This design was run with a modified .lib file in place of the original IHP SG13G2 PDK's. Gate delays, capacitances and power were changed (see the excerpt below), so these are not the results of the original IHP SG13G2. The PDK's .lef, .gds and wire RC files are unchanged.

**src/rtl/regfile_dump_if.sv**
```systemverilog
// Beat stream from the register-file dump reader: one (address, data) pair per
// valid/ready handshake, with out_last marking the final register index.
interface regfile_dump_if #(
    parameter int XLEN = 32
);
    logic            out_valid;
    logic            out_ready;
    logic [4:0]      out_addr;
    logic [XLEN-1:0] out_data;
    logic            out_last;

    modport master (
        output out_valid,
        output out_addr,
        output out_data,
        output out_last,
        input  out_ready
    );

    modport slave (
        input  out_valid,
        input  out_addr,
        input  out_data,
        input  out_last,
        output out_ready
    );
endinterface

```
**src/rtl/regfile_dump.sv**
```systemverilog
// Sequential debug reader: walks the register file through a spare async read
// port and streams each (index, value) as a handshaked beat.
module regfile_dump #(
    parameter int NUM_REGS = 32,
    parameter int XLEN     = 32,
    parameter int SKIP_X0  = 0
) (
    input  logic            clk,
    input  logic            rst_n,
    input  logic            start,
    input  logic            abort,
    output logic            busy,
    output logic [4:0]      rd_addr,
    input  logic [XLEN-1:0] rd_data,
    output logic            done,
    regfile_dump_if.master  out_if
);

    typedef enum logic [1:0] {
        IDLE = 2'd0,
        LOAD = 2'd1,
        SEND = 2'd2
    } state_t;

    localparam logic [4:0] FIRST    = (SKIP_X0 != 0) ? 5'd1 : 5'd0;
    localparam logic [4:0] LAST_IDX = 5'(NUM_REGS - 1);

    state_t          state_q;
    logic [4:0]      ptr_q;
    logic            valid_q;
    logic [4:0]      addr_q;
    logic [XLEN-1:0] data_q;
    logic            last_q;
    logic            done_q;

    logic [4:0]      ptr_d;
    logic            handshake;
    logic            at_last;

    assign ptr_d     = ptr_q + 5'd1;
    assign handshake = valid_q && out_if.out_ready;
    assign at_last   = (ptr_q == LAST_IDX);

    // The read port follows ptr directly, so the capture edge samples rd_data for ptr.
    assign rd_addr          = ptr_q;
    assign busy             = (state_q != IDLE);
    assign done             = done_q;
    assign out_if.out_valid = valid_q;
    assign out_if.out_addr  = addr_q;
    assign out_if.out_data  = data_q;
    assign out_if.out_last  = last_q;

    always_ff @(posedge clk or negedge rst_n) begin
        if (!rst_n) begin
            state_q <= IDLE;
            ptr_q   <= 5'd0;
            valid_q <= 1'b0;
            addr_q  <= 5'd0;
            data_q  <= '0;
            last_q  <= 1'b0;
            done_q  <= 1'b0;
        end else begin
            done_q <= 1'b0;
            case (state_q)
                IDLE: begin
                    if (start) begin
                        ptr_q   <= FIRST;
                        state_q <= LOAD;
                    end
                end
                LOAD: begin
                    if (abort) begin
                        valid_q <= 1'b0;
                        last_q  <= 1'b0;
                        ptr_q   <= 5'd0;
                        state_q <= IDLE;
                    end else begin
                        data_q  <= rd_data;
                        addr_q  <= ptr_q;
                        last_q  <= at_last;
                        valid_q <= 1'b1;
                        ptr_q   <= ptr_d;
                        state_q <= SEND;
                    end
                end
                SEND: begin
                    // abort outranks a same-cycle handshake; that beat is dropped.
                    if (abort) begin
                        valid_q <= 1'b0;
                        last_q  <= 1'b0;
                        ptr_q   <= 5'd0;
                        state_q <= IDLE;
                    end else if (handshake) begin
                        if (last_q) begin
                            valid_q <= 1'b0;
                            last_q  <= 1'b0;
                            done_q  <= 1'b1;
                            ptr_q   <= 5'd0;
                            state_q <= IDLE;
                        end else begin
                            data_q <= rd_data;
                            addr_q <= ptr_q;
                            last_q <= at_last;
                            ptr_q  <= ptr_d;
                        end
                    end
                end
                default: begin
                    valid_q <= 1'b0;
                    last_q  <= 1'b0;
                    ptr_q   <= 5'd0;
                    state_q <= IDLE;
                end
            endcase
        end
    end

endmodule

```
**src/flat_wrapper.sv**
```systemverilog
// flat-port wrapper written by rule: the top's interface ports become plain ports
module regfile_dump_flat 
#(
    parameter int NUM_REGS = 32,
    parameter int XLEN     = 32,
    parameter int SKIP_X0  = 0
)
  (clk, rst_n, start, abort, busy, rd_addr, rd_data, done, out_if_out_valid, out_if_out_addr, out_if_out_data, out_if_out_last, out_if_out_ready);
  regfile_dump_if #(.XLEN(XLEN)) out_if_i ();
  input  logic clk;
  input  logic rst_n;
  input  logic start;
  input  logic abort;
  output logic busy;
  output logic [4:0] rd_addr;
  input  logic [XLEN-1:0] rd_data;
  output logic done;
  output wire logic [$bits(out_if_i.out_valid)-1:0] out_if_out_valid;
  output wire logic [$bits(out_if_i.out_addr)-1:0] out_if_out_addr;
  output wire logic [$bits(out_if_i.out_data)-1:0] out_if_out_data;
  output wire logic [$bits(out_if_i.out_last)-1:0] out_if_out_last;
  input wire logic [$bits(out_if_i.out_ready)-1:0] out_if_out_ready;
  assign out_if_out_valid = out_if_i.out_valid;
  assign out_if_out_addr = out_if_i.out_addr;
  assign out_if_out_data = out_if_i.out_data;
  assign out_if_out_last = out_if_i.out_last;
  assign out_if_i.out_ready = out_if_out_ready;
  regfile_dump #(.NUM_REGS(NUM_REGS), .XLEN(XLEN), .SKIP_X0(SKIP_X0)) u_core (.clk(clk), .rst_n(rst_n), .start(start), .abort(abort), .busy(busy), .rd_addr(rd_addr), .rd_data(rd_data), .done(done), .out_if(out_if_i));
endmodule
```
**config.mk**
```make
export PLATFORM = ihp-sg13g2
export DESIGN_NAME = regfile_dump_flat
export DESIGN_NICKNAME = d
export VERILOG_FILES = /design/src/rtl/regfile_dump_if.sv /design/src/rtl/regfile_dump.sv /design/src/flat_wrapper.sv
export SDC_FILE = /design/constraint.sdc
export NUM_CORES = 1
export LEC_CHECK = 0
export ABC_AREA = 1
export BUFFER_PORTS_ARGS = -buffer_cell sg13g2_buf_1
export CELL_PAD_IN_SITES_DETAIL_PLACEMENT = 1
export CELL_PAD_IN_SITES_GLOBAL_PLACEMENT = 1
export CORE_ASPECT_RATIO = 1.25
export CORE_MARGIN = 25
export CORE_UTILIZATION = 35
export DETAILED_ROUTE_END_ITERATION = 10
export LIB_FILES = /design/modified/sg13g2_stdcell_typ_1p20V_25C.lib
export MAX_ROUTING_LAYER = Metal4
export PLACE_DENSITY = 0.73
export SYNTH_ARGS = -nofsm -noshare
export SYNTH_HDL_FRONTEND = slang
export SYNTH_SLANG_ARGS = --single-unit
```
**constraint.sdc**
```tcl
create_clock -name clk -period 1.8 [get_ports clk]
set_clock_uncertainty 0.15 [all_clocks]
set_input_delay 0.45 -clock clk [delete_from_list [all_inputs] [get_ports clk]]
set_output_delay 0.45 -clock clk [all_outputs]
set_load 0.1 [all_outputs]
```
**ihp-sg13g2_excerpts/config.mk**
```make
# Some lines of ihp-sg13g2/config.mk
# A value set with ?= is a default, which the design's own settings replace.
export DONT_USE_CELLS += \
sg13g2_lgcp_1 \
sg13g2_sighold \
sg13g2_slgcp_1 \
sg13g2_dfrbp_2
export MIN_ROUTING_LAYER    ?= Metal2
export MAX_ROUTING_LAYER    ?= Metal5
```
**ihp-sg13g2_excerpts/tech.lef**
```lef
# Some lines of ihp-sg13g2/lef/sg13g2_tech.lef
LAYER Metal2
  TYPE ROUTING ;
  DIRECTION VERTICAL ;
  PITCH 0.48 ;
  WIDTH 0.20 ;
END Metal2
LAYER Metal3
  TYPE ROUTING ;
  DIRECTION HORIZONTAL ;
  PITCH 0.42 ;
  WIDTH 0.20 ;
END Metal3
LAYER Metal4
  TYPE ROUTING ;
  DIRECTION VERTICAL ;
  PITCH 0.48 ;
  WIDTH 0.20 ;
END Metal4
LAYER Metal5
  TYPE ROUTING ;
  DIRECTION HORIZONTAL ;
  PITCH 0.42 ;
  WIDTH 0.20 ;
END Metal5
# Some lines of ihp-sg13g2/lef/sg13g2_stdcell.lef
SITE CoreSite
  CLASS CORE ;
  SIZE 0.48 BY 3.78 ;
END CoreSite
```
**ihp-sg13g2_excerpts/setRC.tcl**
```tcl
# Some lines of ihp-sg13g2/setRC.tcl
# Resistance in kohm and capacitance in pF, per um of wire. Final timing uses extracted values instead.
set_layer_rc -layer Metal2 -resistance 2.53519E-03 -capacitance 1.69121E-04
set_layer_rc -layer Metal3 -resistance 1.54329E-03 -capacitance 1.82832E-04
set_layer_rc -layer Metal4 -resistance 6.31424E-04 -capacitance 1.66454E-04
set_layer_rc -layer Metal5 -resistance 6.84051E-04 -capacitance 8.57431E-05
set_wire_rc -signal -resistance 2.07259E-03 -capacitance 1.73072E-04
set_wire_rc -clock -resistance 2.48603E-03 -capacitance 1.44812E-04
```
**ihp-sg13g2_excerpts/modified/cells.lib**
```liberty
/* Modified .lib (not the original IHP SG13G2 values) */
/* Excerpt of the modified library that the flow read. Cells: for some kinds of gate, the type with
   the most instances after synthesis of the first run. Some cells of the worst setup path after
   synthesis of the first run are included. Some of that path's arcs have their delay table, with
   only the index points near the path's slews and loads. Further tables are examples, with their
   first few index points only. Other cells, attributes and tables are omitted. */
/* /design/modified/sg13g2_stdcell_typ_1p20V_25C.lib (modified) */
library (sg13g2_stdcell_typ_1p20V_25C) {
  delay_model : table_lookup;
  capacitive_load_unit (1,pf);
  leakage_power_unit : "1pW";
  time_unit : "1ns";
  voltage_unit : "1V";
  nom_voltage : 1.2;
  power_lut_template (POWER_7x7ds1) {
    variable_1 : input_transition_time;
    variable_2 : total_output_net_capacitance;
  }
  lu_table_template (TIMING_DELAY_7x7ds1) {
    variable_1 : input_net_transition;
    variable_2 : total_output_net_capacitance;
  }
  power_lut_template (passive_POWER_7x1ds1) {
    variable_1 : input_transition_time;
  }
  cell (sg13g2_and3_1) {
    area : 12.7008;
    cell_leakage_power : 190.661;
    pin (X) {
      direction : "output";
      function : "(A*B*C)";
      timing () {
        related_pin : "A";
        timing_sense : positive_unate;
        timing_type : combinational;
        cell_rise (TIMING_DELAY_7x7ds1) {
          index_1 ("0.0186, 0.0966, 0.174");
          index_2 ("0.001, 0.0234, 0.039");
          values ( \
            "0.0818094, 0.150612, 0.190619", \
            "0.110747, 0.180014, 0.220283", \
            "0.131813, 0.202477, 0.242765" \
          );
        }
      }
    }
    pin (A) {
      direction : "input";
      capacitance : 0.00248501;
    }
    pin (B) {
      direction : "input";
      capacitance : 0.00246412;
    }
    pin (C) {
      direction : "input";
      capacitance : 0.00247203;
    }
  }
  cell (sg13g2_buf_8) {
    area : 23.5872;
    cell_leakage_power : 824.301;
    pin (X) {
      direction : "output";
      function : "A";
      timing () {
        related_pin : "A";
        timing_sense : positive_unate;
        timing_type : combinational;
        cell_fall (TIMING_DELAY_7x7ds1) {
          index_1 ("0.0186, 0.0966");
          index_2 ("0.001, 0.1872");
          values ( \
            "0.0586279, 0.119583", \
            "0.0931841, 0.155264" \
          );
        }
      }
      internal_power () {
        related_pin : "A";
        rise_power (POWER_7x7ds1) {
          index_1 ("0.0186, 0.0966");
          index_2 ("0.001, 0.1872, 0.312");
          values ( \
            "0.0405966, 0.0452396, 0.0454744", \
            "0.0397969, 0.0430097, 0.0441206" \
          );
        }
      }
    }
    pin (A) {
      direction : "input";
      capacitance : 0.00745223;
    }
  }
  cell (sg13g2_dfrbpq_1) {
    area : 48.9888;
    cell_leakage_power : 939.349;
    pin (Q) {
      direction : "output";
      function : "IQ";
      timing () {
        related_pin : "CLK";
        timing_sense : non_unate;
        timing_type : rising_edge;
        cell_rise (TIMING_DELAY_7x7ds1) {
          index_1 ("0.0186, 0.0966, 0.174");
          index_2 ("0.0648, 0.108");
          values ( \
            "0.511848, 0.693552", \
            "0.569462, 0.751286", \
            "0.608261, 0.790029" \
          );
        }
      }
    }
    pin (CLK) {
      direction : "input";
      capacitance : 0.00307434;
      internal_power () {
        rise_power (passive_POWER_7x1ds1) {
          index_1 ("0.0186, 0.0966, 0.174");
          values ( \
            "0.0165702, 0.0159907, 0.0160303" \
          );
        }
      }
    }
    pin (D) {
      direction : "input";
      capacitance : 0.00157578;
    }
    pin (RESET_B) {
      direction : "input";
      capacitance : 0.00564619;
    }
    ff (IQ,IQN) {
      clear : "RESET_B'";
      clocked_on : "CLK";
      next_state : "D";
    }
  }
  cell (sg13g2_inv_1) {
    area : 5.4432;
    cell_leakage_power : 88.8345;
    pin (Y) {
      direction : "output";
      function : "!(A)";
      timing () {
        related_pin : "A";
        timing_sense : negative_unate;
        timing_type : combinational;
        cell_rise (TIMING_DELAY_7x7ds1) {
          index_1 ("0.0186, 0.0966, 0.174");
          index_2 ("0.001, 0.0234");
          values ( \
            "0.0176856, 0.0730113", \
            "0.0342567, 0.109546", \
            "0.042535, 0.138486" \
          );
        }
      }
    }
    pin (A) {
      direction : "input";
      capacitance : 0.00226529;
    }
  }
  cell (sg13g2_nand2_1) {
    area : 7.2576;
    cell_leakage_power : 91.8075;
    pin (Y) {
      direction : "output";
      function : "!(A*B)";
      timing () {
        related_pin : "A";
        timing_sense : negative_unate;
        timing_type : combinational;
        cell_fall (TIMING_DELAY_7x7ds1) {
          index_1 ("0.3294, 0.6408, 1.263, 2.5074");
          index_2 ("0.001, 0.0234");
          values ( \
            "0.115834, 0.357445", \
            "0.150451, 0.472218", \
            "0.198664, 0.637111", \
            "0.266295, 0.858153" \
          );
        }
      }
    }
    pin (A) {
      direction : "input";
      capacitance : 0.00282821;
    }
    pin (B) {
      direction : "input";
      capacitance : 0.00291856;
    }
  }
  cell (sg13g2_nor2_1) {
    area : 7.2576;
    cell_leakage_power : 135.995;
    pin (Y) {
      direction : "output";
      function : "!(A+B)";
      timing () {
        related_pin : "A";
        timing_sense : negative_unate;
        timing_type : combinational;
        cell_fall (TIMING_DELAY_7x7ds1) {
          index_1 ("0.0186, 0.0966, 0.174");
          index_2 ("0.001, 0.0234");
          values ( \
            "0.0211235, 0.064394", \
            "0.0432068, 0.103527", \
            "0.0558708, 0.133262" \
          );
        }
      }
      internal_power () {
        related_pin : "B";
        rise_power (POWER_7x7ds1) {
          index_1 ("0.0186, 0.0966");
          index_2 ("0.001, 0.0234, 0.039");
          values ( \
            "0.00257644, 0.00305833, 0.00306122", \
            "0.00248022, 0.00276618, 0.00280715" \
          );
        }
      }
    }
    pin (A) {
      direction : "input";
      capacitance : 0.00234132;
    }
    pin (B) {
      direction : "input";
      capacitance : 0.00224768;
    }
  }
  cell (sg13g2_nor2_2) {
    area : 10.8864;
    pin (Y) {
      direction : "output";
      function : "!(A+B)";
      timing () {
        related_pin : "B";
        timing_sense : negative_unate;
        timing_type : combinational;
        cell_rise (TIMING_DELAY_7x7ds1) {
          index_1 ("0.0186, 0.0966");
          index_2 ("0.001, 0.0234");
          values ( \
            "0.0260912, 0.0834264", \
            "0.0433313, 0.111923" \
          );
        }
        cell_fall (TIMING_DELAY_7x7ds1) {
          index_1 ("0.0186, 0.0966");
          index_2 ("0.001, 0.0234, 0.039");
          values ( \
            "0.016596, 0.0399927, 0.0546461", \
            "0.032452, 0.0731218, 0.0919296" \
          );
        }
      }
    }
    pin (A) {
      direction : "input";
      capacitance : 0.00446856;
    }
    pin (B) {
      direction : "input";
      capacitance : 0.00431533;
    }
  }
  cell (sg13g2_nor3_2) {
    area : 16.3296;
    pin (Y) {
      direction : "output";
      function : "!(A+B+C)";
      timing () {
        related_pin : "B";
        timing_sense : negative_unate;
        timing_type : combinational;
        cell_rise (TIMING_DELAY_7x7ds1) {
          index_1 ("0.174, 0.3294, 0.6408");
          index_2 ("0.001, 0.0468");
          values ( \
            "0.0871962, 0.272727", \
            "0.102326, 0.314728", \
            "0.121349, 0.385624" \
          );
        }
      }
    }
    pin (A) {
      direction : "input";
      capacitance : 0.00443496;
    }
    pin (B) {
      direction : "input";
      capacitance : 0.00442889;
    }
    pin (C) {
      direction : "input";
      capacitance : 0.00429032;
    }
  }
  cell (sg13g2_o21ai_1) {
    area : 9.072;
    cell_leakage_power : 129.173;
    pin (Y) {
      direction : "output";
      function : "!((A1+A2)*B1)";
      timing () {
        related_pin : "A1";
        timing_sense : negative_unate;
        timing_type : combinational;
        cell_rise (TIMING_DELAY_7x7ds1) {
          index_1 ("0.0186, 0.0966, 0.174");
          index_2 ("0.001, 0.0234");
          values ( \
            "0.0541416, 0.181138", \
            "0.0772321, 0.207386", \
            "0.092246, 0.22985" \
          );
        }
      }
    }
    pin (A1) {
      direction : "input";
      capacitance : 0.00262981;
    }
    pin (A2) {
      direction : "input";
      capacitance : 0.00260567;
    }
    pin (B1) {
      direction : "input";
      capacitance : 0.00250351;
    }
  }
  cell (sg13g2_xor2_1) {
    area : 14.5152;
    cell_leakage_power : 292.011;
    pin (X) {
      direction : "output";
      function : "(A^B)";
      timing () {
        related_pin : "A";
        timing_sense : non_unate;
        timing_type : combinational;
        cell_rise (TIMING_DELAY_7x7ds1) {
          index_1 ("0.0186, 0.0966, 0.174");
          index_2 ("0.001, 0.0234");
          values ( \
            "0.0569644, 0.184947", \
            "0.0847194, 0.217054", \
            "0.101704, 0.244081" \
          );
        }
      }
    }
    pin (A) {
      direction : "input";
      capacitance : 0.00557291;
    }
    pin (B) {
      direction : "input";
      capacitance : 0.00498154;
    }
  }
}
```
# results with the modified .lib
# == Yosys cells after proc, flatten, opt, wreduce, memory -nomap -nowiden ==
# Index checks and enable logic that the tools add are counted.
# op_classes
addsub,1
n_mul,0
div,0
magnitude_cmp,0
eq_ne,10
shift,0
mux,36
bitwise_logic,1
reduce_logical,9
# op_table
operator,n
$mux W32,4
$pmux W32 S2,1
$mux W5,9
$pmux W5 S3,1
$mux W1,12
$mux W2,5
$pmux W5 S2,1
$ne A2 B2 Y1 const B,4
$ne A3 B2 Y1 const B,2
$pmux W1 S3,2
$pmux W2 S3,1
$reduce_and A3 Y1,2
$add A5 B1 Y5 const B,1
$eq A5 B5 Y1 const B,1
$reduce_and A5 Y1,1
$reduce_and A2 Y1,2
$reduce_bool A2 Y1,2
$eq A2 B1 Y1 const B,1
$eq A2 B2 Y1 const B,1
$logic_not A2 Y1,1
$ne A2 B1 Y1 const B,1
$logic_and A1 B1 Y1,1
$not A1 Y1,1
# word_totals
reg_bits,47
latchBits,0
ramBits,0
mem_bits_ro,0
memories,0

# == Logic depth before layout (Yosys ltp) ==
# Gate-level depths: netlist of the first run.
# logic_depth
depth_word,5
mapped_depth,9
ltp_nobuf,8

# == Worst setup path after synthesis of the first run ==
# Ideal clock, no wire load.
# synth_path
path_type,flip-flop to flip-flop
from,"register u_core.valid_q, in the netlist u_core.out_if.out_valid"
to,"register u_core.addr_q[0], in the netlist u_core.out_if.out_addr[0]"
setup_ns,0.181
arrival_ns,1.297
required_time_ns,1.469
path_slack_ns,0.172
path_stages_with_launch,8
n_path_buf,2
period_less_slack_ns,1.628
cell_sequence,dfrbpq_1 -> nand2_1 -> nor3_2 -> nor2_2 -> buf_8 -> buf_8 -> nor2_2 -> nor2_1
# synth_via
elab_chain_cells,3
# synth_lines
item,line,source
from (decl),regfile_dump.sv:30,logic valid_q;
from (signal assigned),regfile_dump.sv:57,valid_q <= 1'b0;
from (signal assigned),regfile_dump.sv:73,valid_q <= 1'b0;
from (signal assigned),regfile_dump.sv:81,valid_q <= 1'b1;
$logic_and A1 B1 Y1,regfile_dump.sv:41,assign handshake = valid_q && out_if.out_ready;
$ne A2 B1 Y1 (no line),-,
$reduce_and A5 Y1 (no line),-,
to (signal assigned),regfile_dump.sv:79,addr_q <= ptr_q;
to (signal assigned),regfile_dump.sv:102,addr_q <= ptr_q;
to (decl),regfile_dump.sv:31,logic [4:0] addr_q;
# No other way between the ends.
# A chain may end at the register's enable or synchronous reset.

# == Worst setup path in the final report of the first run ==
# layout_path
from,register u_core.state_q[0]
to,output port busy
# layout_via
elab_chain_cells,1
# layout_lines
item,line,source
from (decl),regfile_dump.sv:28,state_t state_q;
from (signal assigned),regfile_dump.sv:55,state_q <= IDLE;
from (signal assigned),regfile_dump.sv:68,state_q <= LOAD;
from (signal assigned),regfile_dump.sv:76,state_q <= IDLE;
$reduce_bool A2 Y1,regfile_dump.sv:46,assign busy = (state_q != IDLE);
to (decl),flat_wrapper.sv:14,output logic busy;
# No other way between the ends.

# == Use of the excerpt's cells after synthesis of the first run ==
# synth_cell_usage
cell,n,area_um2
nor2_1,123,892.7
dfrbpq_1,47,2302.5
nor2_2,12,130.6
inv_1,12,65.3
o21ai_1,6,54.4
buf_8,5,117.9
nand2_1,5,36.3
nor3_2,4,65.3
xor2_1,1,14.5
and3_1,1,12.7
types not in the excerpt (6),14,127.0
total,230,3819.3

# == Slew, load and delay along the worst setup path after synthesis of the first run ==
# Ideal clock, no wire load.
# synth_path_start
path_type,flip-flop to flip-flop
launch_clock_arrival_ns,0.0000
# synth_arcs
cell,pins,edges,input_transition_ns,fanout,load_cap_pF,arc_delay_ns,out_arrival_ns
dfrbpq_1,CLK to Q,rise to rise,0.0000,3,0.1052,0.6680,0.6680
nand2_1,A to Y,rise to fall,0.6551,2,0.0066,0.2335,0.9014
nor3_2,B to Y,fall to rise,0.1952,1,0.0044,0.1034,1.0048
nor2_2,B to Y,rise to fall,0.0920,4,0.0205,0.0661,1.0709
buf_8,A to X,fall to fall,0.0501,10,0.0270,0.0812,1.1521
buf_8,A to X,fall to fall,0.0248,10,0.0420,0.0748,1.2269
nor2_2,B to Y,fall to rise,0.0292,1,0.0023,0.0319,1.2588
nor2_1,A to Y,rise to fall,0.0741,1,0.0016,0.0383,1.2971
# synth_path_end
arrival_ns,1.2971
required_time_ns,1.4695
path_slack_ns,0.1724

# results with the modified .lib
==> results of run 1 <==
worst max-delay path, delay by kind of cell (launching register included):
family        cells  cell delay [ps]
buf+inv           2              410
simple gates      1               50
flops             1              330
final cells by class:
cell class	count	share of cell area (%)
Multi-Input combinational cell	160	27.97
Sequential cell	47	50.28
Timing Repair Buffer	104	16.60
Clock buffer	10	3.170
Inverter	15	1.981
cell families (layout without fill, tap and decap cells):
kind of cell,after synthesis,in the layout
simple gates,153,153
flops,47,47
buf+inv,23,129
compound gates,6,6
xor+xnor,1,1
report_power, final:
group	total [W]	internal [W]	switching [W]
clock network	0.000454	0.000224	0.000229
logic	0.00235	0.000414	0.00194
registers	0.00314	0.00302	0.000126
state kept, by name (all words and copies together), names as in the netlist:
| signal | flops |
|---|---|
| u_core.state_q | 2 |
| u_core.rd_addr | 5 |
| u_core.out_if.out_data | 32 |
| u_core.out_if.out_last | 1 |
| u_core.out_if.out_addr | 5 |
| u_core.out_if.out_valid | 1 |
| u_core.done | 1 |
worst max-delay path by stage:
stage | to | slack [ps]
final | busy | 200
after CTS | busy | 180
after global placement | u_core.out_if.out_data[9] | 320
after global routing | busy | 120
after detailed placement | u_core.out_if.out_data[26] | 290
after floorplan | u_core.out_if.out_addr[0] | 170
per-stage QoR:
| step | cell area, um2 | power [W] |
|---|---|---|
| 6_report | 4580 | 0.005949 |
| 2_1_floorplan | 3819 | 0.005163 |
| 3_3_place_gp | 4434 | 0.005529 |
| 3_5_place_dp | 4434 | 0.005569 |
| 4_1_cts | 4580 | 0.006020 |
| 5_1_grt | 4580 | 0.006206 |
synthesized netlist by cell type:
cell	number	area share, %
nor3_2	4	1.7
nor2_1	123	23
nor2b_1	2	0.48
nor4_1	1	0.29
and3_1	1	0.33
nor2_2	12	3.4
inv_2	2	0.38
nand2_1	5	0.95
xor2_1	1	0.38
dfrbpq_1	47	60
inv_1	12	1.7
buf_2	3	0.71
nor3_1	5	1.2
inv_4	1	0.29
o21ai_1	6	1.4
buf_8	5	3.1
routing by layer:
metal | vias to the layer above | track usage (%) | routed length, um
Metal1 | 951 | - | -
Metal4 | 0 | 0 | 0
Metal5 | - | - | 0
Metal3 | 0 | 7.855 | 3857
Metal2 | 735 | 13.60 | 4910
==> run_results.csv, run 1 <==
group,metric,value,unit
routing,viasPerCell,5.018,
routing,drt-total-wl,8767,um
sta,whs,238.9,ps
routing,ant_nets,0,
sta,max_slew_margin,83.48,%
grt,grt_use_total,7.207,%
finish,layout.nets,374,
clocking,htreeDepth,3,
clocking,cts_inserted_buffers,9,
grt,grt_overflow,0,
sta,finalHoldViolCount,0,
grt,antenna_found_initial,0,
placement,placed_cells,326,
status,outcome,"completed",
yosys,avgSynthCellArea,16.61,um2
placement,dp_hpwl,7242,um
yosys,synth_comb_area_leader,"simple AND/OR/NAND/NOR gates",
sta,fmax,0.6254,GHz
yosys,synthSimpleGateAreaFrac,31.73,%
yosys,synth-compound-area-share,1.425,%
finish,final_core_util,43.59,%
placement,numPortBuffers,82,
setup_path,cp_slowest_cell,"buf_1",
setup_path,critical_path_class,"reg -> out",
finish,area_growth_syn_to_layout,19.91,%
yosys,ys_seq_elements,47,
setup_path,required,1200,ps
finish,drive_gt1_share,9.524,%
sta,rsz0062_at_grt,"false",
grt,grt_pass1_vias,1901,
setup_path,rr_worst_depth,9,
finish,fin_cells,336,
setup_path,worstSetupStartpoint,"u_core.state_q[0]",
hold_path,hold_end,"u_core.out_if.out_data[31]",
clocking,cts_tree,"done",
setup_path,cp_slowest_stage_delay,340,ps
hold_path,holdPathStages,2,
setup_path,regToRegEndpoint,"u_core.out_if.out_data[26]",
setup_path,cp_max_fo,4,
pwr,p_per_area,1299,nW/um2
yosys,synth_mux_area_share,0,%
routing,drtIter0Drc,39,
sta,fin_crit,1599,ps
clocking,post-cts-setup-buffer-count,0,
hold_path,hp-class,"reg -> reg",
sta,drv_fanout,0,
clocking,cts_hold_buf,0,
routing,drc,0,
yosys,ys_types,16,
finish,layout.area.seq,2302,um2
yosys,synth_cells,230,
placement,place_ws,285.9,ps
yosys,synth_seq_area_share,60.29,%
clocking,cts_root_buffer,"buf_4",
setup_path,r2r_slack,500,ps
routing,drtPass1Iterations,4,
routing,num_vias,1686,
setup_path,end_kind,"output port",
die,pin_count,83,
clocking,cts.sinks,47,
yosys,yosysWarnings,1,
finish,mostFrequentLayoutCells,"nor2_1, buf_1, dfrbpq_1",
grt,grt_max_degree,9,
clocking,clockBufferDepth,2,
die,start_util,36.36,%
sta,tightest_slew,414.3,ps
yosys,syn_area,3819,um2
setup_path,startpoint_type,"flop",
die,die_h,166.8,um
finish,layout_commonest_cell,"nor2_1",
setup_path,crit_path_cell_trace,"nor2_1, inv_1, buf_1",
die,nWellTaps,0,
grt,grt_pass1_wl,13330,um
clocking,clk_latency,210,ps
clocking,post_cts_resized,0,
sta,period_share,88.83,%
pwr,peakVddDrop,7.834,mV
placement,place.gp.congestion,0.6291,
sta,setup_tns,0,ps
sta,setup_viol,0,
yosys,synth_xor_xnor_area_share,0.3800,%
routing,detail_route.wl_per_cell,26.09,um
pwr,p_leak,508.6,nW
die,rows,30,
die,dieArea,23920,um2
sta,drv_slew,0,
setup_path,cp.arrival,1000,ps
finish,multi_input_area,1281,um2
die,die_width,143.4,um
sta,fin_ws,201.0,ps
clocking,clk_pin_slew,40,ps
yosys,syn_nets,267,
finish,diodes,0,
setup_path,r2r-start,"u_core.state_q[1]",
hold_path,holdCritStartpoint,"u_core.out_if.out_data[31]",
run,drv_cap,0,
finish,fill_cells,789,
die,core,10510,um2
Power figures use the tool's default switching activity.
==> inputs of run 2 (changes only) <==
- ABC_AREA: 1 -> not set
- PLACE_DENSITY: 0.73 -> 0.77
- SLEW_MARGIN: not set -> 30
# results with the modified .lib
==> run_results.csv, run 2 <==
group,metric,value,unit
status,outcome,"completed",
yosys,syn_nets,184,
setup_path,required,1200,ps
yosys,yosysWarnings,1,
placement,dp_hpwl,6697,um
die,start_util,36.82,%
routing,detail_route.wl_per_cell,31.79,um
yosys,synth_top_area_share,62.88,%
hold_path,hp-class,"in -> reg",
die,nWellTaps,0,
pwr,p_per_area,1092,nW/um2
yosys,avgSynthCellArea,24.91,um2
sta,drv_slew,0,
grt,grt_use_total,6.948,%
grt,antenna_found_initial,0,
routing,drc,0,
yosys,yosysMostFrequentCell,"dfrbpq_1",
clocking,cts.sinks,47,
hold_path,holdPathStages,3,
finish,drive_gt1_share,8.000,%
die,rows,29,
clocking,htreeDepth,3,
routing,drtIter0Drc,105,
sta,setup_viol,0,
yosys,synth_top_cells_by_count,"dfrbpq_1, mux2_1, nor2_1, o21ai_1, nand3_1",
sta,rsz0062_at_grt,"false",
grt,grt_max_degree,9,
sta,setup_tns,0,ps
finish,mostFrequentLayoutCells,"buf_1, dfrbpq_1, mux2_1",
yosys,ys_seq_elements,47,
clocking,clk_pin_slew,40,ps
routing,drt-total-wl,7948,um
finish,layout.area.seq,2302,um2
setup_path,cp.arrival,1010,ps
yosys,synth_top_cell_by_area,"dfrbpq_1",
yosys,synthTopCellsByArea,"dfrbpq_1, mux2_1, buf_16",
sta,drv_fanout,0,
yosys,synth_cells,147,
yosys,syn_area,3661,um2
die,dieArea,23250,um2
grt,grt_pass1_vias,1617,
placement,place.gp.congestion,0.6910,
finish,fill_cells,685,
sta,fin_crit,1607,ps
setup_path,startpoint_type,"flop",
placement,numPortBuffers,82,
placement,post_dp_cell_area,4231,um2
clocking,post-cts-setup-buffer-count,0,
die,die_h,164.4,um
run,drv_cap,0,
clocking,cts_hold_buf,0,
clocking,cts_tree,"done",
routing,ant_nets,0,
sta,max_slew_margin,83.00,%
pwr,peakVddDrop,5.085,mV
finish,final_cell_area,4376,um2
sta,finalHoldViolCount,0,
clocking,clk_latency,200,ps
clocking,cts_root_buffer,"buf_4",
setup_path,cp_max_fo,6,
die,die_width,141.5,um
yosys,ys_types,21,
finish,multi_input_area,1190,um2
finish,diodes,0,
clocking,clockBufferDepth,2,
setup_path,critical_path_class,"reg -> out",
sta,fmax,0.6222,GHz
yosys,synth_seq_area_share,62.88,%
routing,num_vias,1433,
sta,tightest_slew,426.2,ps
finish,largest_reg_flops,32,
die,pin_count,83,
sta,period_share,89.29,%
setup_path,r2r_slack,280,ps
setup_path,end_kind,"output port",
pwr,p_leak,491.0,nW
die,core,9945,um2
routing,viasPerCell,5.732,
setup_path,rr_worst_depth,6,
yosys,synth_flop_cell,"dfrbpq_1",
finish,layout.nets,288,
grt,grt_pass1_wl,12120,um
finish,area_growth_syn_to_layout,19.52,%
clocking,cts_inserted_buffers,9,
grt,grt_overflow,0,
clocking,post_cts_resized,0,
routing,drtPass1Iterations,4,
finish,layout_commonest_cell,"buf_1",
==> run 2: changes by cell type in the layout (fill, tap and decap cells not counted), sizes merged, moves of 2 or more <==
cell | previous run | this run
nor2 | 135 | 9
mux2 | 0 | 38
inv | 15 | 3
nor3 | 9 | 0
nand3 | 0 | 7
buf | 114 | 108
nand3b | 0 | 5
nor2b | 2 | 6
or2 | 0 | 4
a21oi | 0 | 3
nand2b | 0 | 2
o21ai | 6 | 8
==> run 2: where the power goes <==
| group | internal [W] | total [W] | switching, W |
|---|---|---|---|
| sequential | 0.00270 | 0.00279 | 0.0000914 |
| clock | 0.000224 | 0.000449 | 0.000224 |
| combinational | 0.000330 | 0.00154 | 0.00121 |
==> run 2: worst max-delay path, stage by stage (launching register included) <==
cell and delay [ps]:
dfrbpq_1 350, or2_1 120, buf_1 330
==> run 2: area by class of cell <==
type                            instances  area share (%)
Clock buffer                           10           3.317
Inverter                                3          0.3731
Timing Repair Buffer                   98           16.50
Multi-Input combinational cell         92           27.20
Sequential cell                        47           52.61
==> run 2: cell families after synthesis <==
kind of cell           after synthesis  share of synthesized area (%)
AOI/OAI and AO/OA                   12                          3.022
buffers and inverters                8                          4.609
DFF                                 47                          62.88
muxes                               38                          18.83
and+or+nand+nor                     42                          10.65
==> run 2: worst paths after layout <==
kind / start / to
setup / recovery: u_core.state_q[1] / busy
hold / removal: start / u_core.state_q[0]
setup reg to reg: u_core.state_q[1] / u_core.out_if.out_data[27]
hold reg to reg: u_core.out_if.out_data[2] / u_core.out_if.out_data[2]
max in group asynchronous: rst_n / u_core.out_if.out_data[26]
min in group asynchronous: rst_n / u_core.out_if.out_data[5]
==> run 2: stage by stage <==
stage          power (W)  std cells  setup slack (ps)  utilization [%]  hold slack, ps
6_report        0.004780        250             192.9            44.01           250.5
5_1_grt         0.004927        250             112.9            44.01           233.8
4_1_cts         0.004819        250             176.0            44.01           239.1
3_5_place_dp    0.004376        240             171.5            42.55           265.4
3_3_place_gp    0.004358        240             223.3            42.55           262.3
2_1_floorplan   0.004122        147             22.39                -           265.9
==> run 2: routing by layer <==
metal | part of all wire (%) | global-route usage [%] | wire length, um | up-vias
Metal1 | - | - | - | 758
Metal2 | 56 | 13.17 | 4442 | 669
Metal3 | 44 | 7.501 | 3480 | 6
Metal4 | 0.33 | 0 | 26 | 0
Metal5 | 0 | - | 0 | -
==> inputs of run 3 (changes only) <==
- CORE_ASPECT_RATIO: 1.25 -> 0.9
- GPL_TIMING_DRIVEN: not set -> 0
# results with the modified .lib
==> run_results.csv, run 3 (synthesis gave the netlist of run 2 again) <==
group,metric,value,unit
finish,fill_cells,672,
sta,setup_viol,0,
setup_path,crit_family,"buffers and inverters",
placement,place_ws,-214.9,ps
grt,grt_pass1_wl,12220,um
placement,post_dp_cell_area,4351,um2
clocking,cts_inserted_buffers,9,
clocking,htreeDepth,3,
sta,setup_tns,0,ps
routing,wl_metal4,32,um
finish,final_core_util,44.63,%
routing,viasPerCell,5.694,
finish,multi_input_area,1194,um2
setup_path,cp_slowest_cell,"dfrbpq_1",
pwr,p_per_area,1068,nW/um2
placement,place.gp.congestion,0.6716,
setup_path,worstSetupStartpoint,"u_core.state_q[0]",
setup_path,r2r_slack,100,ps
finish,drive_gt1_share,9.921,%
placement,numPortBuffers,82,
finish,mostFrequentLayoutCells,"buf_1, dfrbpq_1, mux2_1",
grt,grt_overflow,0,
clocking,clk_latency,210,ps
finish,largest_reg_flops,32,
clocking,cts_hold_buf,0,
routing,ant_nets,0,
setup_path,cp_slowest_stage_delay,300,ps
setup_path,end_kind,"flop",
sta,period_share,94.21,%
finish,area_growth_syn_to_layout,23.29,%
finish,final_cell_area,4514,um2
routing,drtIter0Drc,63,
setup_path,setup.worst_path.end,"u_core.out_if.out_data[28]",
clocking,clockBufferDepth,2,
setup_path,path_depth,10,
sta,fmax,0.5897,GHz
die,rows,25,
setup_path,rr_worst_depth,10,
die,die_width,157.8,um
setup_path,cp_num_buf_inv,6,
sta,fin_crit,1696,ps
setup_path,r2r-start,"u_core.state_q[0]",
sta,rsz0062_at_grt,"false",
sta,fin_ws,104.1,ps
die,nWellTaps,0,
setup_path,cp.arrival,1580,ps
die,core,10120,um2
placement,dp_hpwl,6777,um
setup_path,crit_path_cell_trace,"buf_8, buf_2, nor2b_2, and2_2, nor2_2, buf_8, buf_4, buf_16, buf_2, mux2_1",
routing,drc,0,
sta,finalHoldViolCount,0,
sta,drv_fanout,0,
finish,layout_commonest_cell,"buf_1",
routing,drt-total-wl,8226,um
grt,grt_pass1_vias,1653,
die,start_util,36.20,%
grt,antenna_found_initial,0,
grt,grt_max_degree,9,
sta,drv_slew,0,
finish,diodes,0,
routing,wl_metal2,4318,um
finish,layout.area.seq,2302,um2
grt,grt_use_total,6.737,%
finish,fin_cells,252,
clocking,clk_pin_slew,40,ps
hold_path,hp-class,"in -> reg",
setup_path,cp_max_fo,8,
routing,num_vias,1435,
setup_path,startpoint_type,"flop",
placement,placed_cells,242,
routing,route.metal3.wl,3875,um
die,die_h,147.0,um
routing,drtPass1Iterations,4,
setup_path,required,1680,ps
sta,max_slew_margin,83.51,%
die,pin_count,83,
setup_path,critical_path_class,"reg -> reg",
finish,layout.nets,290,
setup_path,regToRegEndpoint,"u_core.out_if.out_data[28]",
sta,tightest_slew,413.4,ps
pwr,p_leak,501.9,nW
routing,detail_route.wl_per_cell,32.64,um
status,outcome,"completed",
run,drv_cap,0,
die,dieArea,23200,um2
clocking,cts.sinks,47,
pwr,peakVddDrop,6.429,mV
clocking,cts_tree,"done",
clocking,cts_root_buffer,"buf_4",
==> run 3: cell types whose count changed in the layout (fill, tap and decap cells not counted) <==
cell     previous run  this run
buf_16              0         2
buf_2               6         4
buf_4              10        12
buf_8               0         2
nor2b_1             5         4
nor2b_2             1         2
buf_1              92        90
==> run 3: cell type report <==
cell class,instances,area share [%]
clock buffers,10,3.215
multi-input cells,92,26.45
flip-flops and latches,47,51.00
plain buffers,5,3.376
inverters,3,0.3617
repair buffers,95,15.59
==> run 3: report_power, final <==
| group | internal [W] | total (W) | switching (W) |
|---|---|---|---|
| sequential | 0.00270 | 0.00279 | 0.0000891 |
| clock | 0.000225 | 0.000460 | 0.000235 |
| combinational | 0.000359 | 0.00158 | 0.00122 |
==> run 3: worst register-to-register path: stages, from the launching register on <==
cell	delay (ps)
dfrbpq_1	300
buf_8	90
buf_2	100
nor2b_2	90
and2_2	110
nor2_2	80
buf_8	80
buf_4	120
buf_16	80
buf_2	130
mux2_1	180
==> run 3: worst min-delay path by stage <==
stage | from | to | slack, ps | cells past startpoint
3_5_place_dp | u_core.rd_addr[0] | u_core.rd_addr[0] | 230 | 1
3_3_place_gp | u_core.out_if.out_data[10] | u_core.out_if.out_data[10] | 260 | 1
6_report | start | u_core.state_q[0] | 240 | 3
4_1_cts | start | u_core.state_q[0] | 230 | 3
5_1_grt | start | u_core.state_q[0] | 240 | 3
2_1_floorplan | u_core.state_q[1] | u_core.out_if.out_valid | 270 | 1
==> run 3: per-layer routing <==
| metal | global-route usage, % | vias up | part of all wire [%] |
|---|---|---|---|
| Metal5 | - | - | 0 |
| Metal2 | 11.99 | 660 | 52 |
| Metal1 | - | 767 | - |
| Metal3 | 7.914 | 8 | 47 |
| Metal4 | 0 | 0 | 0.39 |
==> run 3: per-stage QoR <==
step / hold WS (ps) / power [W]
after detailed placement: 234.0 / 0.004407
after global routing: 244.6 / 0.004964
after global placement: 261.9 / 0.004380
after CTS: 234.7 / 0.004860
after floorplan: 265.9 / 0.004122
final: 239.0 / 0.004822
==> run 3: timing repair <==
item | in CTS | in global routing
resized for setup | 6 | 1
endpoints found under the setup margin | 17 | 15
setup buffers | 0 | 0
